--- src/rtl/mtimer_sched_pkg.sv ---
// Shared types and constants for the mtimer alarm scheduler.
package mtimer_sched_pkg;

  localparam int MTIME_WIDTH = 64;

  typedef enum logic [1:0] {
    IDLE = 2'd0,
    SCAN = 2'd1,
    WAIT = 2'd2,
    FIRE = 2'd3
  } sched_state_t;

  localparam logic ARM    = 1'b0;
  localparam logic CANCEL = 1'b1;

endpackage

--- src/rtl/mtimer_prescaler.sv ---
// Clock prescaler: counts 0..DIV-1 and pulses tick on the last count.
// The halt input exists only when MTIMER_SCHED_HALT_EN is defined.
module mtimer_prescaler #(
  parameter int DIV = 50
) (
  input  logic clock,
  input  logic reset,
`ifdef MTIMER_SCHED_HALT_EN
  input  logic halt,
`endif
  output logic tick
);

  localparam int DIV_EFF = (DIV < 1) ? 1 : DIV;
  localparam int CW      = (DIV_EFF > 1) ? $clog2(DIV_EFF) : 1;
  localparam logic [CW-1:0] LAST = CW'(DIV_EFF - 1);

  logic [CW-1:0] cnt;
  logic          run;

`ifdef MTIMER_SCHED_HALT_EN
  assign run = !halt;
`else
  assign run = 1'b1;
`endif

  assign tick = run && (cnt == LAST);

  always_ff @(posedge clock or negedge reset) begin
    if (!reset) begin
      cnt <= '0;
    end else if (run) begin
      cnt <= (cnt == LAST) ? '0 : cnt + 1'b1;
    end
  end

endmodule

--- src/rtl/mtimer_alarm_scheduler.sv ---
// Machine-timer alarm scheduler: NUM_SLOTS alarms, earliest deadline fires first.
// Defining MTIMER_SCHED_HALT_EN adds a halt input that freezes mtime.
//
// state | meaning
// IDLE  | no slot armed, waiting for a command
// SCAN  | walking the slots one per cycle to find the earliest deadline
// WAIT  | earliest deadline latched, comparing against mtime
// FIRE  | presenting fire_slot until fire_ready
module mtimer_alarm_scheduler
  import mtimer_sched_pkg::*;
#(
  parameter int CLOCK_FREQUENCY = 50000000,
  parameter int TICK_FREQUENCY  = 1000000,
  parameter int NUM_SLOTS       = 4,
  localparam int SW = (NUM_SLOTS > 1) ? $clog2(NUM_SLOTS) : 1
) (
  input  logic                   clock,
  input  logic                   reset,
`ifdef MTIMER_SCHED_HALT_EN
  input  logic                   halt,
`endif
  input  logic                   cmd_valid,
  output logic                   cmd_ready,
  input  logic                   cmd_op,
  input  logic [SW-1:0]          cmd_slot,
  input  logic [MTIME_WIDTH-1:0] cmd_deadline,
  output logic                   fire_valid,
  input  logic                   fire_ready,
  output logic [SW-1:0]          fire_slot,
  output logic [MTIME_WIDTH-1:0] mtime,
  output logic                   busy
);

  localparam int DIV = CLOCK_FREQUENCY / TICK_FREQUENCY;

  sched_state_t           state, state_nxt;
  logic [NUM_SLOTS-1:0]   slot_valid;
  logic [MTIME_WIDTH-1:0] slot_dl [NUM_SLOTS];
  logic [SW-1:0]          scan_idx, best_slot, cand_slot, tgt_slot;
  logic [MTIME_WIDTH-1:0] best_dl, cand_dl, tgt_dl;
  logic                   best_found, cand_found;
  logic                   tick, cmd_acc, fire_acc, scan_last;

  mtimer_prescaler #(.DIV(DIV)) u_prescaler (
    .clock (clock),
    .reset (reset),
`ifdef MTIMER_SCHED_HALT_EN
    .halt  (halt),
`endif
    .tick  (tick)
  );

  always_ff @(posedge clock or negedge reset) begin
    if (!reset) mtime <= '0;
    else if (tick) mtime <= mtime + 1'b1;
  end

  assign cmd_ready  = (state == IDLE) || (state == WAIT);
  assign cmd_acc    = cmd_valid && cmd_ready;
  assign fire_valid = (state == FIRE);
  assign fire_acc   = fire_valid && fire_ready;
  assign fire_slot  = tgt_slot;
  assign busy       = |slot_valid;
  assign scan_last  = (scan_idx == SW'(NUM_SLOTS - 1));

  // Strict less-than while scanning upward keeps the lowest index on ties.
  always_comb begin
    cand_found = best_found;
    cand_slot  = best_slot;
    cand_dl    = best_dl;
    if (slot_valid[scan_idx] && (!best_found || (slot_dl[scan_idx] < best_dl))) begin
      cand_found = 1'b1;
      cand_slot  = scan_idx;
      cand_dl    = slot_dl[scan_idx];
    end
  end

  always_ff @(posedge clock or negedge reset) begin
    if (!reset) state <= IDLE;
    else        state <= state_nxt;
  end

  always_comb begin
    state_nxt = state;
    case (state)
      IDLE: if (cmd_acc) state_nxt = SCAN;
      SCAN: if (scan_last) state_nxt = cand_found ? WAIT : IDLE;
      WAIT: begin
        if (cmd_acc)              state_nxt = SCAN;
        else if (mtime >= tgt_dl) state_nxt = FIRE;
      end
      FIRE: if (fire_ready) state_nxt = SCAN;
      default: state_nxt = IDLE;
    endcase
  end

  always_ff @(posedge clock or negedge reset) begin
    if (!reset) begin
      slot_valid <= '0;
      for (int i = 0; i < NUM_SLOTS; i++) slot_dl[i] <= '0;
      scan_idx   <= '0;
      best_found <= 1'b0;
      best_slot  <= '0;
      best_dl    <= '0;
      tgt_slot   <= '0;
      tgt_dl     <= '0;
    end else begin
      if (cmd_acc) begin
        if (cmd_op == ARM) begin
          slot_valid[cmd_slot] <= 1'b1;
          slot_dl[cmd_slot]    <= cmd_deadline;
        end else begin
          slot_valid[cmd_slot] <= 1'b0;
        end
      end else if (fire_acc) begin
        slot_valid[tgt_slot] <= 1'b0;
      end

      if (state == SCAN) begin
        scan_idx   <= scan_idx + 1'b1;
        best_found <= cand_found;
        best_slot  <= cand_slot;
        best_dl    <= cand_dl;
        if (scan_last && cand_found) begin
          tgt_slot <= cand_slot;
          tgt_dl   <= cand_dl;
        end
      end else begin
        scan_idx   <= '0;
        best_found <= 1'b0;
      end
    end
  end

endmodule
--- config.mk ---
export PLATFORM = asap7
export DESIGN_NAME = mtimer_alarm_scheduler
export DESIGN_NICKNAME = d
export VERILOG_FILES = /design/src/rtl/mtimer_sched_pkg.sv /design/src/rtl/mtimer_prescaler.sv /design/src/rtl/mtimer_alarm_scheduler.sv
export SDC_FILE = /design/constraint.sdc
export NUM_CORES = 1
export LEC_CHECK = 0
export CAP_MARGIN = 5
export CORE_MARGIN = 1
export CORE_UTILIZATION = 64
export CORNER = BC
export CTS_CLUSTER_DIAMETER = 10
export CTS_CLUSTER_SIZE = 25
export DETAILED_ROUTE_END_ITERATION = 8
export DONT_BUFFER_PORTS = 1
export HOLD_SLACK_MARGIN = 6.0
export PLACE_DENSITY = 0.82
export SETUP_SLACK_MARGIN = 50.0
export SKIP_CTS_REPAIR_TIMING = 1
export SLEW_MARGIN = 0
export SYNTH_ARGS = -nofsm -noshare
export SYNTH_HDL_FRONTEND = slang
export SYNTH_SLANG_ARGS = --single-unit
export TNS_END_PERCENT = 5
--- constraint.sdc ---
# times in ps, capacitances in fF
create_clock -name clock -period 518 [get_ports clock]
set_clock_uncertainty 15 [all_clocks]
set_input_delay 51.8 -clock clock [delete_from_list [all_inputs] [get_ports clock]]
set_output_delay 51.8 -clock clock [all_outputs]
set_load 2 [all_outputs]
Word-level counts from Yosys, hierarchy flattened
Index checks and enable logic that the tools add are counted.

Register bits after elaboration: 467. Latch bits: 0. RAM bits: 0. Bits in read-only memories: 0. Bits of input ports: 71. Output and inout port bits: 69. Logic and storage cells: 88. Memories kept: 0.

Add/subtract/negate cells: 3. Multipliers: 0. Div/mod/pow operators: 0. Order comparisons: 10. Equality and inequality tests: 9. Shift-type cells: 0. Muxes and demuxes: 28. Bitwise logic cells: 8. Reduce and logical (&&, ||, !) cells: 16.

Operators with widths (count): $bwmux 256 (1); $mux 64 (4); $bmux 64 s2 (1); $demux 64 s2 (1); $add 64x1->64 const B (1); $ge 64x64->1 (1); $lt 64x64->1 (1); $mux 2 (8); $mux 4 (3); $lt 2x3->1 const B (3); $and 4x4->4 (2); $not 4->4 (2); $pmux 2 s4 (1); $logic_and 1x1->1 (7); $add 6x1->6 const B (1); $eq 2x2->1 const B (3); $eq 6x6->1 const B (1); $ge 3x3->1 const B (2); $mux 6 (1); $not 2->3 (2); $mux 1 (5); $demux 1 s2 (2); $ge 2x1->1 const B (2); $ne 2x2->1 const B (2); other kinds (15) (17).

Logic depth before layout (Yosys ltp)
Gate-level depths: netlist of run 1.

Depth after elaboration: 11. Depth in mapped cells: 17. Gate-level depth less buffers: 11.

Hierarchy
A second synthesis of run 1 with hierarchy kept.

Cell total of the unflattened synthesis: 2620. Area total of the unflattened synthesis: 383.075 µm².

Modules (own cells, without submodules): mtimer_alarm_scheduler (instances 1, cells an instance 2591, area an instance 378.307 µm², seq. area each 174.756 µm²); mtimer_prescaler (instances 1, cells an instance 29, area an instance 4.768 µm², seq. area each 2.274 µm²).

Worst setup path after synthesis of run 1
No wires, ideal clock.

Path type: register to register. Start point: register u_prescaler.cnt[0]. End point: register mtime[55]. Library setup time: 14.7 ps. Arrival time: 410.7 ps. Required time: 488.3 ps. Slack: 77.6 ps. Cell stages (with the launch flop): 13. Buffers on the path: 1. Clock period less this slack: 440.4 ps. Path through: DFFASRHQNx1 -> BUFx6f -> OR2x2 -> OR5x1 -> OR4x1 -> OR3x2 -> OR5x1 -> OR3x1 -> OR5x1 -> OR3x1 -> OR3x2 -> OR4x1 -> XNOR2x2.

Longest elaborated chain between the ends: 1.

Ends and longest elaborated chain: start, declared (line mtimer_prescaler.sv:18) `logic [CW-1:0] cnt;`; start signal, assigned (line mtimer_prescaler.sv:33) `cnt <= (cnt == LAST) ? '0 : cnt + 1'b1;`; $eq 6x6->1 (line mtimer_prescaler.sv:27) `assign tick = run && (cnt == LAST);`; end signal, assigned (line mtimer_alarm_scheduler.sv:55) `else if (tick) mtime <= mtime + 1'b1;`; end, declared (line mtimer_alarm_scheduler.sv:30) `output logic [MTIME_WIDTH-1:0] mtime,`.

Every way passes these cells. A chain may end at the register's enable or synchronous reset.

Final worst setup path of run 1
Start point: register scan_idx[1]. End point: register tgt_dl[56].

Longest elaborated chain between the ends: 10. Elaborated cells on any way between the ends: 14. Those cells by class: 1 x order compare; 1 x eq/ne; 7 x mux; 1 x bitwise; 4 x reduce/logical.

Ends and longest elaborated chain: start, declared (line mtimer_alarm_scheduler.sv:39) `logic [SW-1:0] scan_idx, best_slot, cand_slot, tgt_slot;`; start signal, assigned (line mtimer_alarm_scheduler.sv:120) `scan_idx <= scan_idx + 1'b1;`; $not 2->3 (not written as such) (line mtimer_alarm_scheduler.sv:71, mtimer_alarm_scheduler.sv:74); $bmux 64 s2 (line mtimer_alarm_scheduler.sv:71, mtimer_alarm_scheduler.sv:74); $mux 64 (not written as such) (2 in a row) (line mtimer_alarm_scheduler.sv:71, mtimer_alarm_scheduler.sv:74); $lt 64x64->1 (line mtimer_alarm_scheduler.sv:71) `if (slot_valid[scan_idx] && (!best_found || (slot_dl[scan_idx] < best_dl))) begin`; $logic_or 1x1->1 (line mtimer_alarm_scheduler.sv:71); $logic_and 1x1->1 (line mtimer_alarm_scheduler.sv:71); $mux 1 (line mtimer_alarm_scheduler.sv:71); $logic_and 1x1->1 (line mtimer_alarm_scheduler.sv:124) `if (scan_last && cand_found) begin`; $reduce_and 2->1 (no line); end signal, assigned (line mtimer_alarm_scheduler.sv:126) `tgt_dl <= cand_dl;`; end, declared (line mtimer_alarm_scheduler.sv:40) `logic [MTIME_WIDTH-1:0] best_dl, cand_dl, tgt_dl;`.

Several ways; a longest one is shown, not always the timed one. The select of a mux whose other input is x is not followed.

==> results of run 1 <==
power breakdown:
group / switching (mW) / internal, mW
Combinational: 2.27 / 2.27
Clock: 0.511 / 0.502
Sequential: 0.535 / 2.19
Total: 3.31 / 4.96
kinds of logic after synthesis:
| group | after synthesis | share of synthesized area |
|---|---|---|
| AND/OR/NAND/NOR | 871 | 0.206 |
| AO/OA/AOI/OAI | 776 | 0.220 |
| flip-flops | 467 | 0.462 |
| adder cells (fa/ha/maj) | 18 | 0.00617 |
| XOR/XNOR | 104 | 0.0436 |
| buffers and inverters | 437 | 0.0625 |
| other | 1 | 0.000114 |
cells in the final DEF, fill, tap and decap left out, types with 46 or more instances in the layout:
cell         netlist  layout
AND2x2            87      80
AND3x1            76      73
AO21x1           352     343
AOI21x1           56      56
BUFx2            162     404
DFFASRHQNx1      467     467
INVx1            274     273
NAND2x1          170     168
NOR2x1           309     309
OA211x2          156     156
OA21x2            57      57
OR2x2             46      46
OR3x1            102     102
TIEHIx1            1     467
XNOR2x2           95      95
final timing paths:
check | from | to | slack (ps) | cells past startpoint
setup / recovery | scan_idx[1] | tgt_dl[56] | 11 | 13
hold / removal | cmd_deadline[15] | slot_dl[79] | 9 | 5
setup reg to reg | scan_idx[1] | tgt_dl[56] | 11 | 13
hold reg to reg | best_dl[3] | best_dl[3] | 25 | 1
max in group asynchronous | reset | slot_dl[206] | 267 | 6
min in group asynchronous | reset | state[0] | 17 | 5
Yosys cell counts (all sizes together) (7+ instances only):
library cell and n:
AND2 87, AND3 76, AND4 16, AND5 7
AO21 352, AO211 7, AO22 27, AO221 18
AOI21 56, AOI211 20, AOI22 15, BUF 163
DFFASRHQN 467, INV 274, MAJ 18, NAND2 170
NAND3 16, NOR2 309, OA21 57, OA211 156
OA22 7, OAI21 42, OR2 46, OR3 104
OR4 26, OR5 11, XNOR2 96, XOR2 8
sequential cells by signal, summed over array words and instances, names as in the netlist:
signal           flops
fire_slot            2
best_dl             64
scan_idx             2
mtime               64
slot_valid           4
state                2
tgt_dl              64
u_prescaler.cnt      6
best_slot            2
best_found           1
slot_dl            256
critical path, delay by kind of cell, from the launching register on:
kind                   cells  cell delay [ps]
XOR/XNOR                   1               23
AND/OR/NAND/NOR            5              123
flip-flops                 1               51
AO/OA/AOI/OAI              4              147
buffers and inverters      3               76
stage by stage:
| stage | worst slack, ps | cell area, um2 | total power [mW] | util | hold slack, ps |
|---|---|---|---|---|---|
| 6_report | 10.7 | 446 | 8.28 | 0.752 | 9.34 |
| 5_1_grt | 14.0 | 446 | 8.51 | 0.752 | 6.47 |
| 4_1_cts | 28.5 | 413 | 7.79 | 0.696 | -47.1 |
| 3_5_place_dp | 33.9 | 402 | 6.79 | 0.677 | 24.5 |
| 3_3_place_gp | 38.9 | 402 | 6.72 | 0.677 | 24.1 |
| 2_1_floorplan | 77.6 | 403 | 6.37 | - | 16.8 |
cell type report:
class,instances,area (um2)
sequential,467,177
tie,467,20.4
fill,2752,147
inverter,274,12.0
clock buffer,29,8.69
clock inverter,11,2.42
tap,180,5.25
multi-input combinational,1769,183
timing repair buffer,450,37.0
metal layers:
layer / global-route usage / share of wire
M4: 0.0452 / 0.16
M6: 0 / 0
M7: 0 / 0
M5: 0.0163 / 0.016
M3: 0.248 / 0.48
M2: 0.348 / 0.35
==> impl_metrics.yaml, run 1 <==
grt:
  grt_pass1_wl_um: 12200
  grt_overflow: 0
  grt_pass1_vias: 22500
  grtUsageTotal: 0.132
  grt_max_degree: 197
run_status:
  status: "finished clean"
route:
  viasPerCell: 7.75
  vias: 28300
  drtPass1Iterations: 4
  wl_m4_um: 1360
  ant_nets: 0
  routedWlPerCell_um: 2.30
  routedLengthm2_um: 2900
  route.m3.wl_um: 4000
  drtIter0Drc: 840
  wl_um: 8390
  drc_errors: 0
logic_synthesis:
  synth_area_per_cell_um2: 0.143
  ys.flop_type: "DFFASRHQNx1"
  syn_area_um2: 383
  synthesis.instances: 2674
  seq_area_frac_synth: 0.462
  yosys.area.top_type: "DFFASRHQNx1"
  async_reset_ff_frac: 1.00
  synth.area.top_cells: "DFFASRHQNx1 (46%), AO21x1 (8.0%), NOR2x1 (7.1%), OA211x2 (4.8%), XNOR2x2 (4.0%)"
  ys_seq_elements: 467
  synth_top_area_share: 0.462
  yosys_warnings: 1
  synth_cell_type_count: 41
critical_path:
  end_kind: "flop"
  crit_fanout: 98
  cpPeakStageDelay_ps: 57
  crit_arrival_ps: 561
  path_cells: "BUFx8 > OA211x2 > AO21x2 > XNOR2x2 > AND4x1 > AND5x1 > AND4x1 > NAND3x1 > AO32x2 > BUFx3 > BUFx16f > OR3x1 > OA211x2"
  worstPathRequired_ps: 571
  slowest_stage: "OA211x2"
  path_class: "flop to flop"
  start_kind: "flop"
die:
  dieArea_um2: 700
  initial_core_util: 0.646
  core_area_um2: 593
  die_y_um: 26.5
  ios: 140
  core.rowCount: 90
  fp.dieW_um: 26.5
clock_network:
  cts_buffer_depth: 3
  clock_sinks: 467
  numCtsBuffers: 26
  cts_tree: "done"
  clk_pin_slew_ps: 17
  htreeDepth: 1
  cts-root-buf: "BUFx8"
  clk_latency_ps: 81
sta:
  grt_setup_unrepaired: "true"
  finalMaxSlewViolations: 0
  final_hold_viol_count: 0
  fmax_ghz: 1.97
  maxSlewHeadroom: 0.192
  setup_violations: 0
  tightest_slew_ps: 259
  setup_tns_ps: 0
  fin_crit_sh: 0.979
  post-route-min-period_ps: 507
job:
  drv_cap: 0
power:
  p_leak_nw: 222
  powerDensity_nw_per_um2: 18600
  vdd_ir_drop_max_mv: 10.7
min_path:
  hp-class: "input port to flop"
placed_design:
  place_congestion: 0.596
  port-buffer-count: 0
  dp.cells: 3188
  dp_hpwl_um: 5500
layout:
  area_growth_pct: 16.4
  finalNonFillerCells: 3647
  fin_nets: 3526
  layout-drive-gt1-share: 0.288
  antenna_cells: 0
Note: power is estimated with default switching activity, not from simulation.
==> run 2: changes to the inputs <==
--- a/config.mk
+++ b/config.mk
@@ -5,6 +5,7 @@
 export SDC_FILE = /design/constraint.sdc
 export NUM_CORES = 1
 export LEC_CHECK = 0
+export ABC_AREA = 1
 export CAP_MARGIN = 5
 export CORE_MARGIN = 1
 export CORE_UTILIZATION = 64
@@ -15,6 +16,7 @@
 export DONT_BUFFER_PORTS = 1
 export HOLD_SLACK_MARGIN = 6.0
 export PLACE_DENSITY = 0.82
+export REMOVE_ABC_BUFFERS = 1
 export SETUP_SLACK_MARGIN = 50.0
 export SKIP_CTS_REPAIR_TIMING = 1
 export SLEW_MARGIN = 0
==> impl_metrics.yaml, run 2 <==
run_status:
  status: "finished clean"
power:
  vdd_ir_drop_max_mv: 8.29
  seq_power_share: 0.291
  combPwrFrac: 0.594
  internal_power_mw: 4.77
  power_switching_mw: 4.24
  swShare: 0.470
  clockPowerShare: 0.115
  p_leak_nw: 250
  powerDensity_nw_per_um2: 17900
die:
  ios: 140
  core_area_um2: 679
  dieArea_um2: 798
  core.rowCount: 96
  die_y_um: 28.3
  fp.dieW_um: 28.3
  initial_core_util: 0.650
logic_synthesis:
  synth_cell_type_count: 42
  synthesis.instances: 3280
  synth_area_per_cell_um2: 0.135
  synthTopCellsByCount: "NOR2x1 (628), DFFASRHQNx1 (467), AO21x1 (441)"
  synth.most_common_cell: "NOR2x1"
  syn_area_um2: 441
  seq_area_frac_synth: 0.401
  synth_top_area_share: 0.401
  ys_seq_elements: 467
  ys.flop_type: "DFFASRHQNx1"
  yosys_warnings: 1
  yosys.area.top_type: "DFFASRHQNx1"
  async_reset_ff_frac: 1.00
  synth.area.top_cells: "DFFASRHQNx1 (40%), NOR2x1 (12%), AO21x1 (8.7%), OAI21x1 (8.0%), NAND2x1 (5.8%)"
job:
  drv_cap: 0
route:
  vias: 32400
  drtIter0Drc: 753
  wl_um: 10000
  ant_nets: 0
  routedWlPerCell_um: 2.31
  wl_m4_um: 1390
  route.m3.wl_um: 5270
  drtPass1Iterations: 5
  routedLengthm2_um: 3200
  drc_errors: 0
  viasPerCell: 7.46
placed_design:
  dp_hpwl_um: 6650
  port-buffer-count: 0
  place_congestion: 0.597
  place_area_um2: 459
clock_network:
  cts_buffer_depth: 3
  clk_pin_slew_ps: 14
  cts-root-buf: "BUFx8"
  htreeDepth: 1
  cts_tree: "done"
  clock_sinks: 467
  clk_latency_ps: 79
  numCtsBuffers: 27
critical_path:
  start_kind: "flop"
  crit_fanout: 40
  cpPeakStageDelay_ps: 54
  path_class: "flop to flop"
  path_common_cell: "NOR2x1"
  crit_arrival_ps: 518
  path_cells: "BUFx24 > AOI21x1 > OAI21x1 > NAND2x1 > NOR2x1 > NAND3x1 > NOR2x1 > INVx1 > NOR2x1 > NAND2x1 > INVx1 > AOI21x1 > OAI21x1 > BUFx4 > NOR2x1 > OAI21x1 > NAND2x1"
  r2r_cells: 17
  worstPathRequired_ps: 562
  slowest_stage: "DFFASRHQNx1"
  end_kind: "flop"
sta:
  fin_crit_sh: 0.914
  setup_violations: 0
  holdWs_ps: 4.57
  grt_setup_unrepaired: "true"
  post-route-min-period_ps: 474
  finalMaxSlewViolations: 0
  final_hold_viol_count: 0
  tightest_slew_ps: 313
  maxSlewHeadroom: 0.0222
  fmax_ghz: 2.11
grt:
  grt_overflow: 0
  grt_pass1_vias: 27500
  grt_pass1_wl_um: 14900
  grt_max_degree: 136
  grtUsageTotal: 0.143
layout:
  fin_area_um2: 505
  fin_nets: 4151
  largest_register_ffs: 256
  final_common_cell: "NOR2x1"
  regMostFlops: "slot_dl"
  antenna_cells: 0
  layout_common_cells: "NOR2x1 (607), DFFASRHQNx1 (467), TIEHIx1 (467)"
  layout-drive-gt1-share: 0.203
  area_growth_pct: 14.3
min_path:
  hp-class: "input port to async pin"
[run 2: layout make-up]
class / count / area [um2]
Fill cell: 3397 / 174
Tie cell: 467 / 20.4
Multi-Input combinational cell: 2315 / 235
Timing Repair Buffer: 482 / 39.5
Tap cell: 241 / 7.03
Clock inverter: 16 / 3.08
Clock buffer: 29 / 8.53
Inverter: 320 / 14.1
Sequential cell: 467 / 177
[run 2: cell families (layout without fill, tap and decap cells)]
family | after synthesis | after routing | share of synthesized area
xor+xnor | 84 | 84 | 0.0305
simple gates | 1248 | 1248 | 0.265
buf+inv | 497 | 847 | 0.0706
compound gates | 977 | 977 | 0.231
other cells | 1 | 467 | 0.0000991
flops | 467 | 467 | 0.401
fa+ha+maj | 6 | 6 | 0.00178
[run 2: power groups by stage]
stage | Combinational (mW) | Sequential [mW] | Clock, mW
floorplan | 4.81 | 2.70 | 0
global placement | 4.78 | 2.62 | 0
detailed placement | 4.86 | 2.63 | 0
CTS | 4.88 | 2.60 | 1.03
global route | 5.56 | 2.65 | 1.07
finish | 5.36 | 2.62 | 1.04
[run 2: through the flow]
stage	instances	TNS [ps]	util	total power, mW	setup WS [ps]
after floorplan	3569	-162346	-	7.51	-1220
after global placement	3864	0	0.676	7.40	72.5
after detailed placement	3864	0	0.676	7.49	67.8
after CTS	3909	0	0.693	8.51	70.4
after global routing	4337	0	0.743	9.28	40.8
final	4337	0	0.743	9.01	44.4
[run 2: per-layer routing]
layer  vias to the layer above  track usage  share of wire
M1                       11800            -              -
M2                       17900        0.338           0.32
M3                        2535        0.307           0.53
M4                         177       0.0340           0.14
M5                           0       0.0181          0.015
M6                           0            0              0
M7                           -            0              0
[run 2: path summary, 6_finish.rpt]
| kind | startpoint | slack [ps] | end |
|---|---|---|---|
| max | scan_idx[1] | 44 | best_dl[2] |
| min | reset | 5 | best_dl[31] |
| max reg2reg | scan_idx[1] | 44 | best_dl[2] |
| min reg2reg | u_prescaler.cnt[0] | 25 | u_prescaler.cnt[0] |
| max in group asynchronous | reset | 335 | u_prescaler.cnt[4] |
| min in group clock | cmd_deadline[31] | 8 | slot_dl[95] |
[run 2: critical path, delay by kind of cell (launching register included)]
kind / cells / cell delay (ps)
simple gates: 8 / 121
flops: 1 / 54
buf+inv: 4 / 95
compound gates: 5 / 96
==> run 3: changes to the inputs <==
--- a/config.mk
+++ b/config.mk
@@ -15,6 +15,7 @@
 export DETAILED_ROUTE_END_ITERATION = 8
 export DONT_BUFFER_PORTS = 1
 export HOLD_SLACK_MARGIN = 6.0
+export MAX_ROUTING_LAYER = M5
 export PLACE_DENSITY = 0.82
 export REMOVE_ABC_BUFFERS = 1
 export SETUP_SLACK_MARGIN = 50.0
==> impl_metrics.yaml, run 3 (synthesized netlist as in run 2, its figures left out) <==
run_status:
  status: "finished clean"
clock_network:
  numCtsBuffers: 25
  cts_tree: "done"
  clock_sinks: 467
  clk_pin_slew_ps: 21
  cts_buffer_depth: 3
  cts-root-buf: "BUFx8"
  htreeDepth: 1
  clk_latency_ps: 79
critical_path:
  worstPathRequired_ps: 561
  crit_arrival_ps: 500
  end_kind: "flop"
  crit_fanout: 20
  path_class: "flop to flop"
  r2r_cells: 24
  start_kind: "flop"
route:
  routedWlPerCell_um: 2.34
  wl_um: 10200
  ant_nets: 0
  vias: 32200
  drtIter0Drc: 783
  drtPass1Iterations: 4
  drc_errors: 0
  viasPerCell: 7.43
layout:
  largest_register_ffs: 256
  layout_common_cells: "NOR2x1 (604), DFFASRHQNx1 (467), TIEHIx1 (467)"
  regMostFlops: "slot_dl"
  area_growth_pct: 14.7
  final_common_cell: "NOR2x1"
  antenna_cells: 0
  fin_util: 0.746
  fin_area_um2: 506
  filler_cell_count: 3349
  fin_nets: 4161
  layout-drive-gt1-share: 0.205
power:
  power_switching_mw: 4.23
  vdd_ir_drop_max_mv: 8.13
  combPwrFrac: 0.605
  p_leak_nw: 252
  swShare: 0.466
  clockPowerShare: 0.107
  internal_power_mw: 4.84
  powerDensity_nw_per_um2: 17900
  seq_power_share: 0.288
sta:
  tightest_slew_ps: 278
  fin_ws_ps: 61.0
  finalMaxSlewViolations: 0
  grt_setup_unrepaired: "false"
  fmax_ghz: 2.19
  setup_violations: 0
  final_hold_viol_count: 0
  post-route-min-period_ps: 457
  fin_crit_sh: 0.882
  maxSlewHeadroom: 0.133
min_path:
  hp-class: "input port to flop"
  min_path_cells: 5
placed_design:
  port-buffer-count: 0
  place_ws_ps: 62.9
  dp_hpwl_um: 6690
  place_area_um2: 459
  place_congestion: 0.673
die:
  initial_core_util: 0.650
  die_y_um: 28.3
  core_area_um2: 679
  dieArea_um2: 798
  fp.dieW_um: 28.3
  core.rowCount: 96
  ios: 140
grt:
  grt_pass1_wl_um: 14900
  grt_overflow: 0
  grtUsageTotal: 0.187
  grt_pass1_vias: 27500
  grt_max_degree: 243
job:
  drv_cap: 0
-- run 3: cell types whose count changed in the layout (fill, tap and decap cells not counted), moves of 2 or more --
cell	before	now
BUFx10	1	4
NOR2x1	607	604
BUFx24	2	4
NOR2x2	62	65
BUFx3	55	57
BUFx4f	0	2
BUFx8	4	6
BUFx12f	0	3
INVx4	6	0
INVx3	2	4
INVx5	4	2
-- run 3: path summary, 6_finish.rpt --
check                                        start                 end  slack (ps)
worst min-delay path              cmd_deadline[12]        slot_dl[204]           8
worst max register to register         scan_idx[1]          best_dl[3]          61
worst min register to register  u_prescaler.cnt[0]  u_prescaler.cnt[0]          26
worst max-delay path                   scan_idx[1]          best_dl[3]          61
min in group asynchronous                    reset         slot_dl[37]           9
max in group asynchronous                    reset        slot_dl[205]         279
-- run 3: final cells by class --
class,count,area (um2),area share
flip-flops and latches,467,177,0.350
clock inverters,9,2.26,0.00446
clock buffers,29,8.24,0.0163
tie cells,467,20.4,0.0403
inverters,320,14.1,0.0279
well taps,241,7.03,0.0139
multi-input cells,2315,235,0.464
repair buffers,494,42.2,0.0834
-- run 3: critical path: stages, from the launching register on --
cell         delay [ps]
DFFASRHQNx1          43
BUFx6f               16
BUFx3                16
BUFx6f               19
BUFx3                35
OAI21x1              23
AOI21x1              13
NOR2x1               14
INVx1                10
NOR2x1               10
NAND2x1              14
INVx1                 9
NAND2x1              13
NOR2x1               15
NAND2x1              14
INVx1                 9
AOI21x1              10
OAI21x1              15
BUFx6f               23
BUFx24               20
BUFx12f              15
BUFx6f               14
NOR2x2                8
OAI21x1               8
NAND2x1              14
-- run 3: layer usage --
metal,vias up,routed length [um],GRT usage
M1,11800,-,-
M3,2434,5260,0.302
M5,0,254,0.0247
M2,17900,3230,0.339
M7,-,0,-
M6,0,0,-
M4,181,1410,0.0368
-- run 3: power groups by stage --
stage	Clock [mW]	Combinational [mW]	Sequential, mW
finish	0.970	5.49	2.61
global route	1.01	5.69	2.64
CTS	0.966	4.88	2.61
detailed placement	0	4.86	2.64
global placement	0	4.78	2.62
floorplan	0	4.81	2.70
-- run 3: through the flow --
step | TNS [ps] | std cells | hold slack (ps) | power, mW
3_5_place_dp | 0 | 3866 | 26.3 | 7.49
3_3_place_gp | 0 | 3866 | 25.6 | 7.41
2_1_floorplan | -162346 | 3569 | 19.9 | 7.51
5_1_grt | 0 | 4342 | 7.43 | 9.34
4_1_cts | 0 | 3904 | -46.2 | 8.46
6_report | 0 | 4342 | 8.13 | 9.07
